===== src/rtl/fifo_pkg.sv =====
// Shared constants and pointer-wrap helper for the parametrised synchronous FIFO.
package fifo_pkg;

  localparam int unsigned FIFO_WIDTH_DEF = 16;
  localparam int unsigned FIFO_DEPTH_DEF = 8;

  // Wrapping increment that does not assume a power-of-two depth.
  function automatic int unsigned ptr_next(input int unsigned ptr, input int unsigned depth);
    return (ptr >= depth - 1) ? 0 : ptr + 1;
  endfunction

endpackage


===== src/rtl/fifo_ptr.sv =====
// Wrapping read/write pointer register with synchronous clear.
module fifo_ptr
  import fifo_pkg::*;
#(
  parameter  int unsigned DEPTH = FIFO_DEPTH_DEF,
  localparam int unsigned PTR_W = $clog2(DEPTH)
) (
  input  logic             clk,
  input  logic             rst_n,
  input  logic             clr,
  input  logic             inc,
  output logic [PTR_W-1:0] ptr
);

  always_ff @(posedge clk or negedge rst_n) begin
    if (!rst_n) begin
      ptr <= '0;
    end else if (clr) begin
      ptr <= '0;
    end else if (inc) begin
      ptr <= PTR_W'(ptr_next(32'(ptr), DEPTH));
    end
  end

endmodule


===== src/rtl/sync_fifo_param.sv =====
// Parametrised single-clock FIFO with thresholds, occupancy count and flush.
// Define FIFO_FWFT_EN for first-word-fall-through read data; default is registered read.
module sync_fifo_param
  import fifo_pkg::*;
#(
  parameter  int unsigned FIFO_WIDTH = FIFO_WIDTH_DEF,
  parameter  int unsigned FIFO_DEPTH = FIFO_DEPTH_DEF,
  parameter  int unsigned AF_LEVEL   = FIFO_DEPTH - 1,
  parameter  int unsigned AE_LEVEL   = 1,
  localparam int unsigned CNT_W      = $clog2(FIFO_DEPTH + 1),
  localparam int unsigned PTR_W      = $clog2(FIFO_DEPTH)
) (
  input  logic                  clk,
  input  logic                  rst_n,
  input  logic                  flush,
  input  logic                  wr_en,
  input  logic [FIFO_WIDTH-1:0] data_in,
  input  logic                  rd_en,
  output logic [FIFO_WIDTH-1:0] data_out,
  output logic                  wr_ack,
  output logic                  overflow,
  output logic                  underflow,
  output logic                  full,
  output logic                  empty,
  output logic                  almostfull,
  output logic                  almostempty,
  output logic [CNT_W-1:0]      count
);

  logic [FIFO_WIDTH-1:0] mem [FIFO_DEPTH];
  logic [PTR_W-1:0]      wr_ptr;
  logic [PTR_W-1:0]      rd_ptr;
  logic                  wr_acc;
  logic                  rd_acc;

  // Flush masks both requests so no handshake pulse is produced for that cycle.
  assign wr_acc = wr_en && !full  && !flush;
  assign rd_acc = rd_en && !empty && !flush;

  assign full        = (count == CNT_W'(FIFO_DEPTH));
  assign empty       = (count == '0);
  assign almostfull  = (32'(count) >= AF_LEVEL);
  assign almostempty = (32'(count) <= AE_LEVEL);

  fifo_ptr #(.DEPTH(FIFO_DEPTH)) u_wr_ptr (
    .clk   (clk),
    .rst_n (rst_n),
    .clr   (flush),
    .inc   (wr_acc),
    .ptr   (wr_ptr)
  );

  fifo_ptr #(.DEPTH(FIFO_DEPTH)) u_rd_ptr (
    .clk   (clk),
    .rst_n (rst_n),
    .clr   (flush),
    .inc   (rd_acc),
    .ptr   (rd_ptr)
  );

  // Storage is intentionally not reset; flush only rewinds the pointers.
  always_ff @(posedge clk) begin
    if (wr_acc) begin
      mem[wr_ptr] <= data_in;
    end
  end

  always_ff @(posedge clk or negedge rst_n) begin
    if (!rst_n) begin
      count <= '0;
    end else if (flush) begin
      count <= '0;
    end else if (wr_acc && !rd_acc) begin
      count <= count + CNT_W'(1);
    end else if (rd_acc && !wr_acc) begin
      count <= count - CNT_W'(1);
    end
  end

  always_ff @(posedge clk or negedge rst_n) begin
    if (!rst_n) begin
      wr_ack    <= 1'b0;
      overflow  <= 1'b0;
      underflow <= 1'b0;
    end else begin
      wr_ack    <= wr_acc;
      overflow  <= wr_en && full  && !flush;
      underflow <= rd_en && empty && !flush;
    end
  end

`ifdef FIFO_FWFT_EN
  assign data_out = mem[rd_ptr];
`else
  always_ff @(posedge clk or negedge rst_n) begin
    if (!rst_n) begin
      data_out <= '0;
    end else if (rd_acc) begin
      data_out <= mem[rd_ptr];
    end
  end
`endif

endmodule


===== config.mk =====
export PLATFORM = asap7
export DESIGN_NAME = sync_fifo_param
export DESIGN_NICKNAME = d
export VERILOG_FILES = /design/src/rtl/fifo_pkg.sv /design/src/rtl/fifo_ptr.sv /design/src/rtl/sync_fifo_param.sv
export SDC_FILE = /design/constraint.sdc
export NUM_CORES = 1
export LEC_CHECK = 0
export BUFFER_PORTS_ARGS = -buffer_cell BUFx2_ASAP7_75t_R
export CAP_MARGIN = 20
export CORE_MARGIN = 1.5
export CORE_UTILIZATION = 40
export CORNER = BC
export CTS_BUF_LIST = BUFx4_ASAP7_75t_R BUFx8_ASAP7_75t_R
export CTS_CLUSTER_SIZE = 14
export DETAILED_ROUTE_END_ITERATION = 16
export GPL_ROUTABILITY_DRIVEN = 0
export GPL_TIMING_DRIVEN = 0
export HOLD_SLACK_MARGIN = 2.0
export SYNTH_ARGS = -nofsm -noshare
export SYNTH_HDL_FRONTEND = slang
export SYNTH_SLANG_ARGS = --single-unit

===== constraint.sdc =====
# times in ps, capacitances in fF
create_clock -name clk -period 478 [get_ports clk]
set_input_delay 95.6 -clock clk [delete_from_list [all_inputs] [get_ports clk]]
set_output_delay 95.6 -clock clk [all_outputs]
set_load 2 [all_outputs]

===== asap7_excerpts/config.mk =====
# From asap7/config.mk (excerpt)
# A value set with ?= is a default, which the design's own settings replace.
export DONT_USE_CELLS          = *x1p*_ASAP7* *xp*_ASAP7*
export DONT_USE_CELLS          += SDF* ICG*
export PLACE_DENSITY ?= 0.60
export MIN_ROUTING_LAYER       ?= M2
export MIN_CLK_ROUTING_LAYER   ?= M4
export MAX_ROUTING_LAYER       ?= M7

===== asap7_excerpts/tech.lef =====
# From asap7/lef/asap7_tech_1x_201209.lef (excerpt)
LAYER M2
  TYPE ROUTING ;
  DIRECTION HORIZONTAL ;
  WIDTH 0.018 ;
  PITCH 0.045 0.036 ;
END M2
LAYER M3
  TYPE ROUTING ;
  DIRECTION VERTICAL ;
  PITCH 0.036 ;
  WIDTH 0.018 ;
END M3
LAYER M4
  TYPE ROUTING ;
  DIRECTION HORIZONTAL ;
  PITCH 0.048 ;
  WIDTH 0.024 ;
END M4
LAYER M5
  TYPE ROUTING ;
  DIRECTION VERTICAL ;
  PITCH 0.048 ;
  WIDTH 0.024 ;
END M5
LAYER M6
  TYPE ROUTING ;
  DIRECTION HORIZONTAL ;
  PITCH 0.064 ;
  WIDTH 0.032 ;
END M6
LAYER M7
  TYPE ROUTING ;
  DIRECTION VERTICAL ;
  PITCH 0.064 ;
  WIDTH 0.032 ;
  TYPE ROUTING ;
  DIRECTION VERTICAL ;
END M7
# From asap7/lef/asap7sc7p5t_28_R_1x_220121a.lef (excerpt)
SITE asap7sc7p5t
  CLASS CORE ;
  SIZE 0.054 BY 0.270 ;
END asap7sc7p5t

===== asap7_excerpts/setRC.tcl =====
# From asap7/setRC.tcl (excerpt)
# kohm/um and fF/um, for estimates until the routed wires are extracted.
set_layer_rc -layer M2 -resistance 4.62311E-02 -capacitance 1.84542E-01
set_layer_rc -layer M3 -resistance 3.63251E-02 -capacitance 1.53955E-01
set_layer_rc -layer M4 -resistance 2.03083E-02 -capacitance 1.89434E-01
set_layer_rc -layer M5 -resistance 1.93005E-02 -capacitance 1.71593E-01
set_layer_rc -layer M6 -resistance 1.18619E-02 -capacitance 1.76146E-01
set_layer_rc -layer M7 -resistance 1.25311E-02 -capacitance 1.47030E-01
set_wire_rc -signal -resistance 3.23151E-02 -capacitance 1.73323E-01
set_wire_rc -clock -resistance 5.13971E-02 -capacitance 1.44549E-01

===== asap7_excerpts/cells.lib =====
/* An excerpt, not the whole library; the values are those that the flow read. It holds, for a
   selection of cell families, the type with the most total area after synthesis (run 1). It also
   covers part of the worst setup path after synthesis (run 1). Some of that path's arcs have their
   delay table, in full. Of an arc's conditions, only those that set its delay on the path are kept.
   Further tables are examples, with their first few index points only. All files have the units and
   conditions of the first. Everything else is left out. */
/* asap7/lib/NLDM/asap7sc7p5t_INVBUF_RVT_FF_nldm_220122.lib.gz */
library (asap7sc7p5t_INVBUF_RVT_FF_nldm_211120) {
  delay_model : table_lookup;
  capacitive_load_unit (1,ff);
  leakage_power_unit : "1pW";
  time_unit : "1ps";
  voltage_unit : "1V";
  input_threshold_pct_fall : 50;
  input_threshold_pct_rise : 50;
  nom_temperature : 0;
  nom_voltage : 0.77;
  output_threshold_pct_fall : 50;
  output_threshold_pct_rise : 50;
  slew_lower_threshold_pct_fall : 10;
  slew_lower_threshold_pct_rise : 10;
  slew_upper_threshold_pct_fall : 90;
  slew_upper_threshold_pct_rise : 90;
  operating_conditions (PVT_0P77V_0C) {
    process : 1;
    temperature : 0;
    voltage : 0.77;
  }
  lu_table_template (delay_template_7x7_x1) {
    variable_1 : input_net_transition;
    variable_2 : total_output_net_capacitance;
  }
  cell (BUFx3_ASAP7_75t_R) {
    area : 0.08748;
    pin (Y) {
      direction : output;
      function : "A";
      max_capacitance : 92.16;
      timing () {
        related_pin : "A";
        timing_sense : positive_unate;
        timing_type : combinational;
        cell_fall (delay_template_7x7_x1) {
          index_1 ("5, 10, 20, 40, 80, 160, 320");
          index_2 ("1.44, 2.88, 5.76, 11.52, 23.04, 46.08, 92.16");
          values ( \
            "12.1753, 13.7857, 16.5021, 21.2998, 30.376, 48.2728, 83.9723", \
            "13.7892, 15.4008, 18.1104, 22.91, 31.9999, 49.9048, 85.5989", \
            "16.8735, 18.4813, 21.196, 26.0084, 35.091, 52.977, 88.6855", \
            "21.4569, 23.1935, 26.0286, 30.9357, 40.0614, 57.9568, 93.6266", \
            "27.9178, 29.7985, 32.795, 37.8172, 47.0131, 64.9496, 100.498", \
            "36.7644, 38.8452, 42.1467, 47.4446, 56.6964, 74.5096, 110.114", \
            "49.6091, 51.953, 55.6697, 61.3955, 71.0156, 88.8578, 124.479" \
          );
        }
      }
    }
    pin (A) {
      direction : input;
      capacitance : 0.693513;
      rise_capacitance : 0.693366;
      fall_capacitance : 0.693513;
    }
  }
}
/* asap7/lib/NLDM/asap7sc7p5t_OA_RVT_FF_nldm_211120.lib.gz */
library (asap7sc7p5t_OA_RVT_FF_nldm_211120) {
  lu_table_template (delay_template_7x7_x1) {
    variable_1 : input_net_transition;
    variable_2 : total_output_net_capacitance;
  }
  cell (OA21x2_ASAP7_75t_R) {
    area : 0.10206;
    leakage_power () {
      value : 118.393;
    }
    pin (Y) {
      direction : output;
      function : "(A1 * B) + (A2 * B)";
      max_capacitance : 92.16;
      timing () {
        related_pin : "B";
        timing_sense : positive_unate;
        timing_type : combinational;
        when : "(A1 * !A2)";
        cell_rise (delay_template_7x7_x1) {
          index_1 ("5, 10, 20, 40, 80, 160, 320");
          index_2 ("1.44, 2.88, 5.76, 11.52, 23.04, 46.08, 92.16");
          values ( \
            "16.2206, 18.7715, 23.1502, 31.1067, 46.4611, 76.8978, 137.659", \
            "17.1387, 19.688, 24.067, 32.0298, 47.3849, 77.8255, 138.587", \
            "18.9316, 21.4773, 25.8598, 33.8223, 49.1643, 79.6105, 140.368", \
            "21.713, 24.3251, 28.7729, 36.8195, 52.1936, 82.6403, 143.418", \
            "25.7161, 28.3808, 32.8934, 40.9589, 56.4464, 86.9932, 147.727", \
            "31.0501, 33.8855, 38.5195, 46.6284, 62.1785, 92.6434, 153.608", \
            "37.5161, 40.666, 45.6937, 54.1401, 69.7116, 100.244, 161.192" \
          );
        }
      }
    }
    pin (A1) {
      direction : input;
      capacitance : 0.618357;
      rise_capacitance : 0.61012;
      fall_capacitance : 0.618357;
    }
    pin (A2) {
      direction : input;
      capacitance : 0.64849;
      rise_capacitance : 0.64849;
      fall_capacitance : 0.648421;
    }
    pin (B) {
      direction : input;
      capacitance : 0.636321;
      rise_capacitance : 0.636321;
      fall_capacitance : 0.629252;
    }
  }
}
/* asap7/lib/NLDM/asap7sc7p5t_SIMPLE_RVT_FF_nldm_211120.lib.gz */
library (asap7sc7p5t_SIMPLE_RVT_FF_nldm_250407) {
  lu_table_template (delay_template_7x7) {
    variable_1 : input_net_transition;
    variable_2 : total_output_net_capacitance;
  }
  cell (NAND2x1_ASAP7_75t_R) {
    area : 0.08748;
    cell_leakage_power : 73.0228;
    leakage_power () {
      value : 73.0228;
    }
    pin (Y) {
      direction : output;
      function : "(!A) + (!B)";
      max_capacitance : 46.08;
    }
    pin (A) {
      direction : input;
      capacitance : 1.07898;
      rise_capacitance : 1.07898;
      fall_capacitance : 1.04531;
    }
    pin (B) {
      direction : input;
      capacitance : 1.08055;
      rise_capacitance : 1.07894;
      fall_capacitance : 1.08055;
    }
  }
  cell (NOR2x1_ASAP7_75t_R) {
    area : 0.08748;
    cell_leakage_power : 45.8729;
    leakage_power () {
      value : 45.8729;
    }
    pin (Y) {
      direction : output;
      function : "(!A * !B)";
      max_capacitance : 46.08;
    }
    pin (A) {
      direction : input;
      capacitance : 1.08944;
      rise_capacitance : 1.05275;
      fall_capacitance : 1.08944;
    }
    pin (B) {
      direction : input;
      capacitance : 1.10419;
      rise_capacitance : 1.10419;
      fall_capacitance : 1.10223;
    }
  }
  cell (OR4x1_ASAP7_75t_R) {
    area : 0.10206;
    pin (Y) {
      direction : output;
      function : "(A) + (B) + (C) + (D)";
      max_capacitance : 46.08;
      timing () {
        related_pin : "D";
        timing_sense : positive_unate;
        timing_type : combinational;
        cell_fall (delay_template_7x7) {
          index_1 ("5, 10, 20, 40, 80, 160, 320");
          index_2 ("0.72, 1.44, 2.88, 5.76, 11.52, 23.04, 46.08");
          values ( \
            "25.4774, 28.3551, 33.0621, 40.9857, 55.1036, 82.0395, 135.341", \
            "26.2724, 29.148, 33.85, 41.7729, 55.8902, 82.8226, 136.125", \
            "27.7786, 30.6621, 35.3639, 43.2724, 57.4055, 84.3501, 137.654", \
            "30.1552, 33.0999, 37.8695, 45.8455, 59.9948, 86.9274, 140.229", \
            "33.5614, 36.5843, 41.473, 49.6212, 63.9987, 91.0379, 144.367", \
            "39.403, 42.5948, 47.7187, 56.1561, 70.6351, 97.8213, 151.307", \
            "50.4451, 53.9127, 59.4377, 68.282, 83.3181, 110.779, 164.325" \
          );
        }
      }
    }
    pin (A) {
      direction : input;
      capacitance : 0.65693;
      rise_capacitance : 0.65693;
      fall_capacitance : 0.65538;
    }
    pin (B) {
      direction : input;
      capacitance : 0.613645;
      rise_capacitance : 0.602144;
      fall_capacitance : 0.613645;
    }
    pin (C) {
      direction : input;
      capacitance : 0.612334;
      rise_capacitance : 0.599666;
      fall_capacitance : 0.612334;
    }
    pin (D) {
      direction : input;
      capacitance : 0.630443;
      rise_capacitance : 0.61667;
      fall_capacitance : 0.630443;
    }
  }
}
/* asap7/lib/NLDM/asap7sc7p5t_SEQ_RVT_FF_nldm_220123.lib */
library (asap7sc7p5t_SEQ_RVT_FF_nldm_220123) {
  power_lut_template (passive_power_template_7x1) {
    variable_1 : input_transition_time;
  }
  cell (DFFHQNx1_ASAP7_75t_R) {
    area : 0.2916;
    leakage_power () {
      value : 150.698;
    }
    pin (QN) {
      direction : output;
      function : "IQN";
      max_capacitance : 46.08;
    }
    pin (CLK) {
      direction : input;
      capacitance : 0.52201;
      rise_capacitance : 0.517449;
      fall_capacitance : 0.52201;
      internal_power () {
        when : "(!D * !QN)";
        fall_power (passive_power_template_7x1) {
          index_1 ("5, 10, 20");
          values ( \
            "0.729938, 0.724046, 0.718802" \
          );
        }
      }
    }
    pin (D) {
      direction : input;
      capacitance : 0.62135;
      rise_capacitance : 0.62135;
      fall_capacitance : 0.619256;
    }
    ff (IQN,IQNN) {
      clocked_on : "CLK";
      next_state : "!D";
    }
  }
}

-- Use of the excerpt's cells after synthesis (run 1)
- instances and area (cell type ; number ; total area (um^2)):
    DFFHQNx1 ; 128 ; 37.325
    NAND2x1 ; 144 ; 12.597
    OA21x2 ; 84 ; 8.573
    NOR2x1 ; 51 ; 4.461
    OR4x1 ; 23 ; 2.347
    BUFx3 ; 14 ; 1.225
    other types (26) ; 357 ; 38.739
    total ; 801 ; 105.268

-- Cell delays on the worst setup path before layout (run 1)
OpenSTA, ideal clock, no wires.
- path type: input to register
- arrival at the input port: 95.6 ps
- arc by arc (cell type ; timing arc ; edge in and out ; input transition (ps) ; fanout ; load (fF) ; arc delay (ps) ; output arrival (ps)):
    INVx1 ; A->Y ; rise->fall ; 0.0 ; 6 ; 3.77 ; 10.2 ; 105.8
    AO211x2 ; C->Y ; fall->fall ; 19.3 ; 10 ; 8.12 ; 29.5 ; 135.3
    OR4x1 ; D->Y ; fall->fall ; 24.0 ; 1 ; 0.69 ; 28.1 ; 163.4
    BUFx3 ; A->Y ; fall->fall ; 10.3 ; 6 ; 5.21 ; 17.7 ; 181.1
    BUFx3 ; A->Y ; fall->fall ; 11.9 ; 10 ; 10.81 ; 22.9 ; 204.0
    NAND2x1 ; B->Y ; fall->rise ; 20.8 ; 1 ; 0.64 ; 9.9 ; 213.9
    OA21x2 ; B->Y ; rise->rise ; 12.0 ; 1 ; 0.62 ; 16.1 ; 229.9
- arrival: 229.9 ps
- required time: 462.9 ps
- setup slack: 233.0 ps

==> qor.csv, run 1 <==
metric,value,unit
outcome,"finished, final reports clean",
max incr delay on CP,53,ps
worst hold slack,45.1,ps
FMAX,3600,MHz
share of layout cells above drive strength 1,38.2,%
port buffer count,47,
Via Count,7172,
DRC,0,
initial core utilization,40.8,%
period utilization,58.2,%
worst hold path class,reg2reg,
Filler cells,1394,
Clock Tree Root,BUFx4,
vias per cell,6.99,
Die Span Y,19.2,um
Routed Antenna Nets,0,
sequential area share after synthesis,45.9,%
final wirelength,2390,um
gr usage total,7.89,%
hold path startpoint,mem[3][11]$_DFFE_PP_,
Worst Reg-to-Reg Cells,7,
reg2reg start,count[2]$_DFFE_PN0P_,
Reg2Reg Setup Slack,248,ps
leakage,74.1,nW
worst r2r dst,mem[4][10]$_DFFE_PP_,
max-slew violations,0,
Worst Tran Pin Value,103,ps
YS warnings,1,
Overflow after GRT,0,
WP data arrival,182,ps
syn avg cell area,0.131,sq um
Mapped Cells,801,
Hold Path End,mem[3][11]$_DFFE_PP_,
Core ar.,258,sq um
die area,369,sq um
CTS max path bufs,2,
CP endpoint kind,output port,
post-CTS setup buffer count,0,
Final Hold Viols,0,
"Reg clk slew, reported paths",15,ps
Chip Width,19.2,um
power density cells,12600,mW/mm^2
crit path cell chain,"BUFx2, INVx1, AO21x1, BUFx2",
CP max FO,10,
max cap viols,0,
RSZ-0062 raised after global routing,false,
Slowest cell on crit path,DFFASRHQNx1,
Worst EP required,382,ps
synthesized area,105,sq um
DP HPWL,1670,um
Max-slew headroom,68.0,%
post-synth cell types,32,
post-DR wirelength/cell,2.33,um
global-route wire length before repair,3580,um
Reg area,48.3,sq um
peak supply drop,3.80,mV
# diodes,0,
Cell Rows,59,
largest net degree at the start of global routing,30,
Async SR Flop Fraction,18.5,%
Post-synth top flop,DFFHQNx1,
# nets final,916,
CTS tree,built,
Iter 0 DRT Violations,161,
Max H-tree Level,4,
Layout Cells excl Fill,1026,
clock sink count,157,
"Top cell by count, worst path",BUFx2,
Final Critical Period,278,ps
setup TNS,0,ps
Setup CP Type,reg2out,
placed instance count,994,
area occupied by multi-input gates,48.0,sq um
P&R area growth vs syn,11.9,%
Top-Level Pins,48,
final core utilization,45.6,%
Worst setup SP type,register,
total power,1.49,mW
register bit total from synthesis,157,
vias in the first global route,6384,
worst-skew pair later-pin latency,60,ps
Pre-antenna DRT Iters,3,
Hold Path Stages,2,
"Hold-fix buffers, CTS",0,
Clock Skew,4.71,ps
Num CTS Buffers,17,
setup violators final,0,
Resized cells post-CTS,0,
cell families (layout without fill, tap and decap cells):
family	count (synthesis)	in the layout	share of synthesized area [%]
other cells	1	29	0.0416
compound gates	228	228	22.8
xor+xnor	3	3	0.457
buf+inv	150	229	8.43
simple gates	262	262	22.3
flops	157	157	45.9
through the flow:
step	setup slack, ps	instance area, sq um
after floorplan	233	106
after global placement	194	113
after detailed placement	195	113
after CTS	199	118
after global routing	190	118
final	200	118
how the worst max path moves through the flow:
stage	start	to
floorplan	wr_en	mem[3][10]$_DFFE_PP_
global route	count[1]$_DFFE_PN0P_	almostfull
detailed placement	wr_en	mem[7][9]$_DFFE_PP_
global placement	wr_en	mem[7][10]$_DFFE_PP_
CTS	count[1]$_DFFE_PN0P_	almostfull
finish	count[1]$_DFFE_PN0P_	almostfull
per-layer routing:
layer  vias to the layer above  global-route usage [%]  share of wire, %  wire, um
M7                           -                       0                 0         0
M6                           0                       0                 0         0
M5                           2                    1.69               1.9        45
M4                          42                    2.00               7.4       176
M3                         334                    15.0                46      1100
M2                        3994                    19.9                45      1070
M1                        2800                       -                 -         -
Yosys cell counts (2+ instances only):
master,number,area share (%)
NAND2x1,144,12
OR4x1,23,2.2
AND3x1,8,0.66
BUFx6f,7,0.97
OAI21x1,2,0.22
BUFx2,32,2.2
AND4x1,2,0.19
OA21x2,84,8.1
BUFx3,14,1.2
INVx1,95,3.9
NOR2x1,51,4.2
AND2x2,24,2.0
AO21x2,30,2.9
AO21x1,39,3.2
AND4x2,3,0.33
OA211x2,67,7.4
XNOR2x2,3,0.46
DFFASRHQNx1,29,10
DFFHQNx1,128,35
OR3x1,2,0.17
OR5x1,2,0.22
AO32x1,2,0.22
flip-flops by register name, summed over array words and instances, names as in the netlist:
| register | count |
|---|---|
| count | 4 |
| u_rd_ptr.ptr | 3 |
| mem | 128 |
| data_out | 16 |
| wr_ack | 1 |
| overflow | 1 |
| underflow | 1 |
| u_wr_ptr.ptr | 3 |
worst max-delay path, delay by kind of cell (launching register included):
kind,cells,cell delay [ps]
AO/OA/AOI/OAI,1,16
buffers and inverters,3,53
flip-flops,1,53
layout make-up:
cell class / count / area share (%)
Buffer: 53 / 3.89
Clock buffer: 18 / 2.55
Clock inverter: 14 / 1.18
Inverter: 97 / 3.65
Multi-Input combinational cell: 493 / 40.8
Sequential cell: 157 / 41.0
Tap cell: 118 / 2.92
Tie cell: 29 / 1.08
Timing Repair Buffer: 47 / 2.91
cells in the final DEF (no fill, tap or decap), types with 8 or more instances in the layout:
cell,instances
BUFx2,79
DFFASRHQNx1,29
INVx1,96
AND2x2,24
AO21x1,39
DFFHQNx1,128
AND3x1,8
OA211x2,67
BUFx3,14
BUFx8,16
OA21x2,84
TIEHIx1,29
AO21x2,30
NAND2x1,144
NOR2x1,51
OR4x1,23
where the power goes:
group | total, mW | switching, mW | internal (mW)
Clock | 0.381 | 0.202 | 0.179
Sequential | 0.696 | 0.0648 | 0.631
Combinational | 0.411 | 0.175 | 0.236
No activity file was read; power rests on OpenSTA's default activity.
==> inputs of run 2 (changes only) <==
- ABC_AREA: not set -> 1
- clock period: 478 -> 280 ps (I/O delays scaled with it)
==> run 2 against run 1 <==
  * Sequential power grew 100%
  * Critical path type unchanged
  * Combinational power grew to 3.3 times the previous value
  * First-iteration DRC count is 39% lower
  * Worst setup slack got worse by 180 ps
  * Synthesized cell count increased by 11%
==> qor.csv, run 2 <==
metric,value,unit,change
M4 wire length,154,um,-13%
# diodes,0,,unchanged
synth cell count leaders,"NAND2x1 (146), DFFHQNx1 (128), OAI21x1 (126), INVx1 (111), OA21x2 (98)",,
"commonest non-fill, non-tap cell in the layout",NAND2x1,,
die area,396,sq um,+7.1%
vias in the first global route,6760,,+5.9%
power density cells,26900,mW/mm^2,+110%
Largest register FFs,128,,unchanged
Worst Tran Pin Value,117,ps,+14.4 ps
Mapped Cells,888,,+11%
CTS tree,built,,
fin area,129,sq um,+9.4%
Num CTS Buffers,17,,unchanged
worst-skew pair later-pin latency,61,ps,about the same
"Reg clk slew, reported paths",15,ps,about the same
Pre-antenna DRT Iters,2,,-1
Reg2Reg Setup Slack,49,ps,-200 ps
leakage,76.9,nW,+3.8%
Routed Antenna Nets,0,,unchanged
gr usage total,7.71,%,-0.18 points
final wirelength,2460,um,+2.7%
Post-synth top flop,DFFHQNx1,,
max cap viols,0,,unchanged
max-slew violations,0,,unchanged
placed instance count,1086,,+9.3%
worst r2r dst,mem[1][9]$_DFFE_PP_,,
routed length on M2,1060,um,-1.0%
Max-slew headroom,63.5,%,-4.5 points
most frequent cell after synthesis,NAND2x1,,
Placed Area,122,sq um,+7.9%
Worst EP required,224,ps,-158 ps
sequential area share after synthesis,42.3,%,-3.6 points
DP HPWL,1850,um,+11%
Final Hold Viols,0,,unchanged
setup TNS,0,ps,unchanged
Top-Level Pins,48,,unchanged
Die Span Y,19.9,um,+3.5%
Core ar.,282,sq um,+9.3%
Resized cells post-CTS,0,,unchanged
Overflow after GRT,0,,unchanged
Cell Rows,62,,+5.1%
FMAX,3900,MHz,
RSZ-0062 raised after global routing,false,,
Iter 0 DRT Violations,99,,-39%
# nets final,1002,,+9.4%
syn avg cell area,0.129,sq um,-2.2%
Top reg by flops,mem,,
port buffer count,46,,-2.1%
global-route wire length before repair,3740,um,+4.6%
Setup CP Type,reg2out,,
share of the synthesized area in the top cell type,32.7,%,-2.7 points
"commonest non-fill, non-tap cells in the layout","NAND2x1 (146), DFFHQNx1 (128), OAI21x1 (126), INVx1 (111), OA21x2 (98)",,
"Hold-fix buffers, CTS",0,,unchanged
"top cells by area, synth","DFFHQNx1 (33%), OAI21x1 (13%), NAND2x1 (11%), DFFASRHQNx1 (9.6%), OA21x2 (8.8%)",,
Worst setup SP type,register,,
Filler cells,1405,,+0.79%
WP data arrival,200,ps,+18 ps
largest net degree at the start of global routing,30,,unchanged
post-synth cell types,24,,-25%
routed wl M3,1180,um,+7.7%
initial core utilization,40.5,%,-0.33 points
Clock Tree Root,BUFx4,,
outcome,"finished, final reports clean",,
Layout Cells excl Fill,1118,,+9.0%
post-synth top area cell,DFFHQNx1,,
CP max FO,7,,-3
Via Count,7635,,+6.5%
worst hold path class,in2async,,
post-CTS setup buffer count,0,,unchanged
Clock Skew,5.66,ps,+0.946 ps
peak supply drop,7.17,mV,+89%
Final Critical Period,256,ps,
post-DR wirelength/cell,2.20,um,-5.7%
YS warnings,1,,unchanged
Worst Reg-to-Reg Cells,7,,unchanged
synthesized area,114,sq um,+8.4%
Async SR Flop Fraction,18.5,%,unchanged
setup violators final,0,,unchanged
P&R area growth vs syn,12.9,%,
Max H-tree Level,4,,unchanged
total power,3.47,mW,+130%
reg2reg start,count[1]$_DFFE_PN0P_,,
CP endpoint kind,output port,,
share of layout cells above drive strength 1,25.1,%,-13 points
clock sink count,157,,unchanged
Chip Width,19.9,um,+3.5%
period utilization,91.6,%,
vias per cell,6.83,,-2.3%
register bit total from synthesis,157,,unchanged
Regs by FF count,"mem x128, data_out x16, count x4",,
CTS max path bufs,2,,unchanged
DRC,0,,unchanged
[run 2: changes by cell type after synthesis, sizes merged, moves of 7 or more]
cell,change
AND2,-19
AO21,+14
AOI21,+18
INV,+17
NAND2,+7
NOR2,+11
OA21,+14
OA211,-67
OAI21,+124
OR4,-22
[run 2: power breakdown]
| group | switching [mW] | internal, mW |
|---|---|---|
| registers | 0.119 | 1.27 |
| logic | 0.785 | 0.560 |
| clock network | 0.404 | 0.328 |
| total | 1.31 | 2.16 |
[run 2: worst max path at each step]
stage | start | endpoint | cells past startpoint
3_5_place_dp | flush | mem[6][9]$_DFFE_PP_ | 9
2_1_floorplan | flush | mem[6][10]$_DFFE_PP_ | 9
3_3_place_gp | flush | mem[7][9]$_DFFE_PP_ | 9
5_1_grt | count[2]$_DFFE_PN0P_ | full | 5
4_1_cts | count[2]$_DFFE_PN0P_ | full | 5
6_report | count[2]$_DFFE_PN0P_ | full | 5
[run 2: critical path, cell delays in order, from the launching register on]
cell and delay (ps):
DFFASRHQNx1 57, INVx2 26, NOR2x1 17, NAND2x1 18, INVx1 8, BUFx2 16
[run 2: logic make-up (layout without fill, tap and decap cells)]
logic type / after synthesis / in the layout / synth area share [%]
and+or+nand+nor: 230 / 230 / 18.3
xor gates and xnor gates: 4 / 4 / 0.562
other: 1 / 29 / 0.0383
AOI/OAI and AO/OA: 327 / 327 / 30.1
DFF: 157 / 157 / 42.3
buffers and inverters: 169 / 247 / 8.73
[run 2: cell type report]
type | count | area (sq um) | area share (%)
tie cells | 29 | 1.27 | 0.985
multi-input cells | 561 | 55.8 | 43.3
plain buffers | 55 | 4.88 | 3.79
inverters | 114 | 5.07 | 3.94
flip-flops and latches | 157 | 48.3 | 37.5
clock buffers | 18 | 3.00 | 2.33
repair buffers | 46 | 3.35 | 2.60
well taps | 124 | 3.62 | 2.81
clock inverters | 14 | 3.53 | 2.74
[run 2: per-stage QoR]
stage	setup WS, ps	hold slack (ps)	util (%)
after CTS	21.1	9.24	45.7
after floorplan	65.9	37.1	-
after global routing	12.7	7.59	45.7
after global placement	45.8	37.9	43.4
after detailed placement	45.9	38.2	43.4
final	23.5	10.0	45.7
[run 2: routing by layer]
layer  part of all wire [%]  global-route usage, %
M6                        0                      0
M3                       48                   15.4
M5                      2.4                   1.80
M7                        0                      0
M2                       43                   18.8
M4                      6.3                   1.43
==> inputs of run 3 (changes only) <==
- ABC_AREA: 1 -> 0
- MAX_ROUTING_LAYER: not set -> M5
==> run 3 against run 2 <==
  * Critical endpoint is now almostfull
  * Via count fell by 7.5%
  * Register-to-register slack improved by 3 ps
  * Total power fell by 27%
  * Sequential share of layout area rose by 3.5 points
  * Clock power fell by 11%
  * Count of clock-buffer cells in the layout did not move
  * Largest cell class is now flip-flops and latches
  * Non-clock buffer count fell by 1
==> qor.csv, run 3 (synthesis gave the netlist of run 1 again) <==
metric,value,unit,change
Max H-tree Level,4,,unchanged
Routed Antenna Nets,0,,unchanged
Die Span Y,19.2,um,-3.4%
critical path depth,4,,-1
Cell Rows,59,,-4.8%
Reg2Reg Setup Slack,52,ps,+3 ps
CTS tree,built,,
largest net degree at the start of global routing,30,,unchanged
P&R area growth vs syn,11.9,%,
Iter 0 DRT Violations,163,,+65%
initial core utilization,40.8,%,+0.33 points
die area,369,sq um,-6.6%
FMAX,4200,MHz,+7.7%
Clock Tree Root,BUFx4,,
CP max FO,10,,+3
# nets final,916,,-8.6%
Chip Width,19.2,um,-3.4%
Worst EP required,224,ps,about the same
share of layout cells above drive strength 1,38.2,%,+13 points
Top-Level Pins,48,,unchanged
worst hold slack,6.18,ps,-3.84 ps
Core ar.,258,sq um,-8.5%
post-DR wirelength/cell,2.32,um,+5.7%
power density cells,21600,mW/mm^2,-20%
RSZ-0062 raised after global routing,false,,
final core utilization,45.6,%,-0.056 points
CP endpoint kind,output port,,
Layout Cells excl Fill,1026,,-8.2%
vias in the first global route,6385,,-5.5%
Via Count,7060,,-7.5%
Top reg by flops,mem,,
Resized cells post-CTS,0,,unchanged
port buffer count,47,,+2.2%
Bufs and invs on worst path,3,,unchanged
Final Critical Period,238,ps,-18.4 ps
period utilization,85.0,%,-6.6 points
vias per cell,6.88,,+0.76%
Final Hold Viols,0,,unchanged
"Reg clk slew, reported paths",16,ps,about the same
outcome,"finished, final reports clean",,
gr usage total,10.3,%,+2.6 points
Overflow after GRT,0,,unchanged
setup TNS,0,ps,unchanged
Pre-antenna DRT Iters,4,,+2
Slowest cell on crit path,DFFASRHQNx1,,
Clock Skew,4.52,ps,-1.14 ps
total power,2.54,mW,-27%
global-route wire length before repair,3580,um,-4.4%
CTS max path bufs,2,,unchanged
Worst setup SP type,register,,
Crit path max-delay family,buffers and inverters,,
Filler cells,1394,,-0.78%
# diodes,0,,unchanged
peak supply drop,6.49,mV,-9.4%
"commonest non-fill, non-tap cell in the layout",NAND2x1,,
"Hold-fix buffers, CTS",0,,unchanged
post-CTS setup buffer count,0,,unchanged
CP Launch Point,count[1]$_DFFE_PN0P_,,
reg2reg start,count[2]$_DFFE_PN0P_,,
final wirelength,2390,um,-3.0%
worst-skew pair later-pin latency,59,ps,-2 ps
Worst Reg-to-Reg Cells,7,,unchanged
crit path cell chain,"BUFx2, INVx1, AO21x1, BUFx2",,
max incr delay on CP,53,ps,-4 ps
worst r2r dst,mem[4][10]$_DFFE_PP_,,
max-slew violations,0,,unchanged
leakage,74.1,nW,-3.7%
placed instance count,994,,-8.5%
Largest register FFs,128,,unchanged
Setup CP Type,reg2out,,
"commonest non-fill, non-tap cells in the layout","NAND2x1 (144), DFFHQNx1 (128), INVx1 (96), OA21x2 (84), BUFx2 (79)",,
setup violators final,0,,unchanged
WP data arrival,182,ps,-18 ps
DRC,0,,unchanged
CP Capture Point,almostfull,,
Num CTS Buffers,17,,unchanged
Worst Tran Pin Value,103,ps,-14.2 ps
max cap viols,0,,unchanged
clock sink count,157,,unchanged
Max-slew headroom,67.9,%,+4.4 points
worst hold path class,in2async,,
DP HPWL,1670,um,-9.7%
"Top cell by count, worst path",BUFx2,,
Regs by FF count,"mem x128, data_out x16, count x4",,
[run 3: cell types whose count changed in the layout (fill, tap and decap cells not counted), moves of 19 or more]
cell,delta
OA211x2,+67
OAI21x1,-124
AO21x2,+30
AO21x1,-44
AND2x2,+19
OR4x1,+22
[run 3: through the flow]
step	setup WS [ps]	area, sq um
2_1_floorplan	70.1	106
3_3_place_gp	35.6	113
3_5_place_dp	36.3	113
4_1_cts	40.2	118
5_1_grt	31.6	118
6_report	41.9	118
[run 3: where the power goes]
| group | total (mW) | internal, mW | switching (mW) |
|---|---|---|---|
| clock network | 0.650 | 0.305 | 0.345 |
| registers | 1.19 | 1.08 | 0.111 |
| logic | 0.702 | 0.402 | 0.300 |
| total | 2.54 | 1.78 | 0.755 |
[run 3: layer usage]
layer  wire (um)  GRT usage (%)  up-vias
M1             -              -     2800
M2          1090           19.7     3960
M3          1100           15.0      269
M4           160           2.27       31
M5            43           1.64        0
M6             0              -        0
M7             0              -        -
[run 3: area by class of cell]
class                   count  area, sq um  share of cell area (%)
tie cells                  29         1.27                    1.08
flip-flops and latches    157         48.3                    41.0
repair buffers             47         3.43                    2.91
clock inverters            14         1.39                    1.18
inverters                  97         4.30                    3.65
multi-input cells         493         48.0                    40.8
clock buffers              18         3.00                    2.55
plain buffers              53         4.58                    3.89
well taps                 118         3.44                    2.92
[run 3: worst min path at each step]
| stage | endpoint | depth (start not counted) | start | slack (ps) |
|---|---|---|---|---|
| after floorplan | count[0]$_DFFE_PN0P_ | 0 | rst_n | 39 |
| after global placement | mem[3][8]$_DFFE_PP_ | 2 | mem[3][8]$_DFFE_PP_ | 45 |
| after detailed placement | mem[6][11]$_DFFE_PP_ | 2 | mem[6][11]$_DFFE_PP_ | 45 |
| after CTS | overflow$_DFF_PN0_ | 2 | wr_en | 8 |
| after global routing | overflow$_DFF_PN0_ | 2 | wr_en | 5 |
| final | data_out[7]$_DFFE_PN0P_ | 1 | rst_n | 6 |
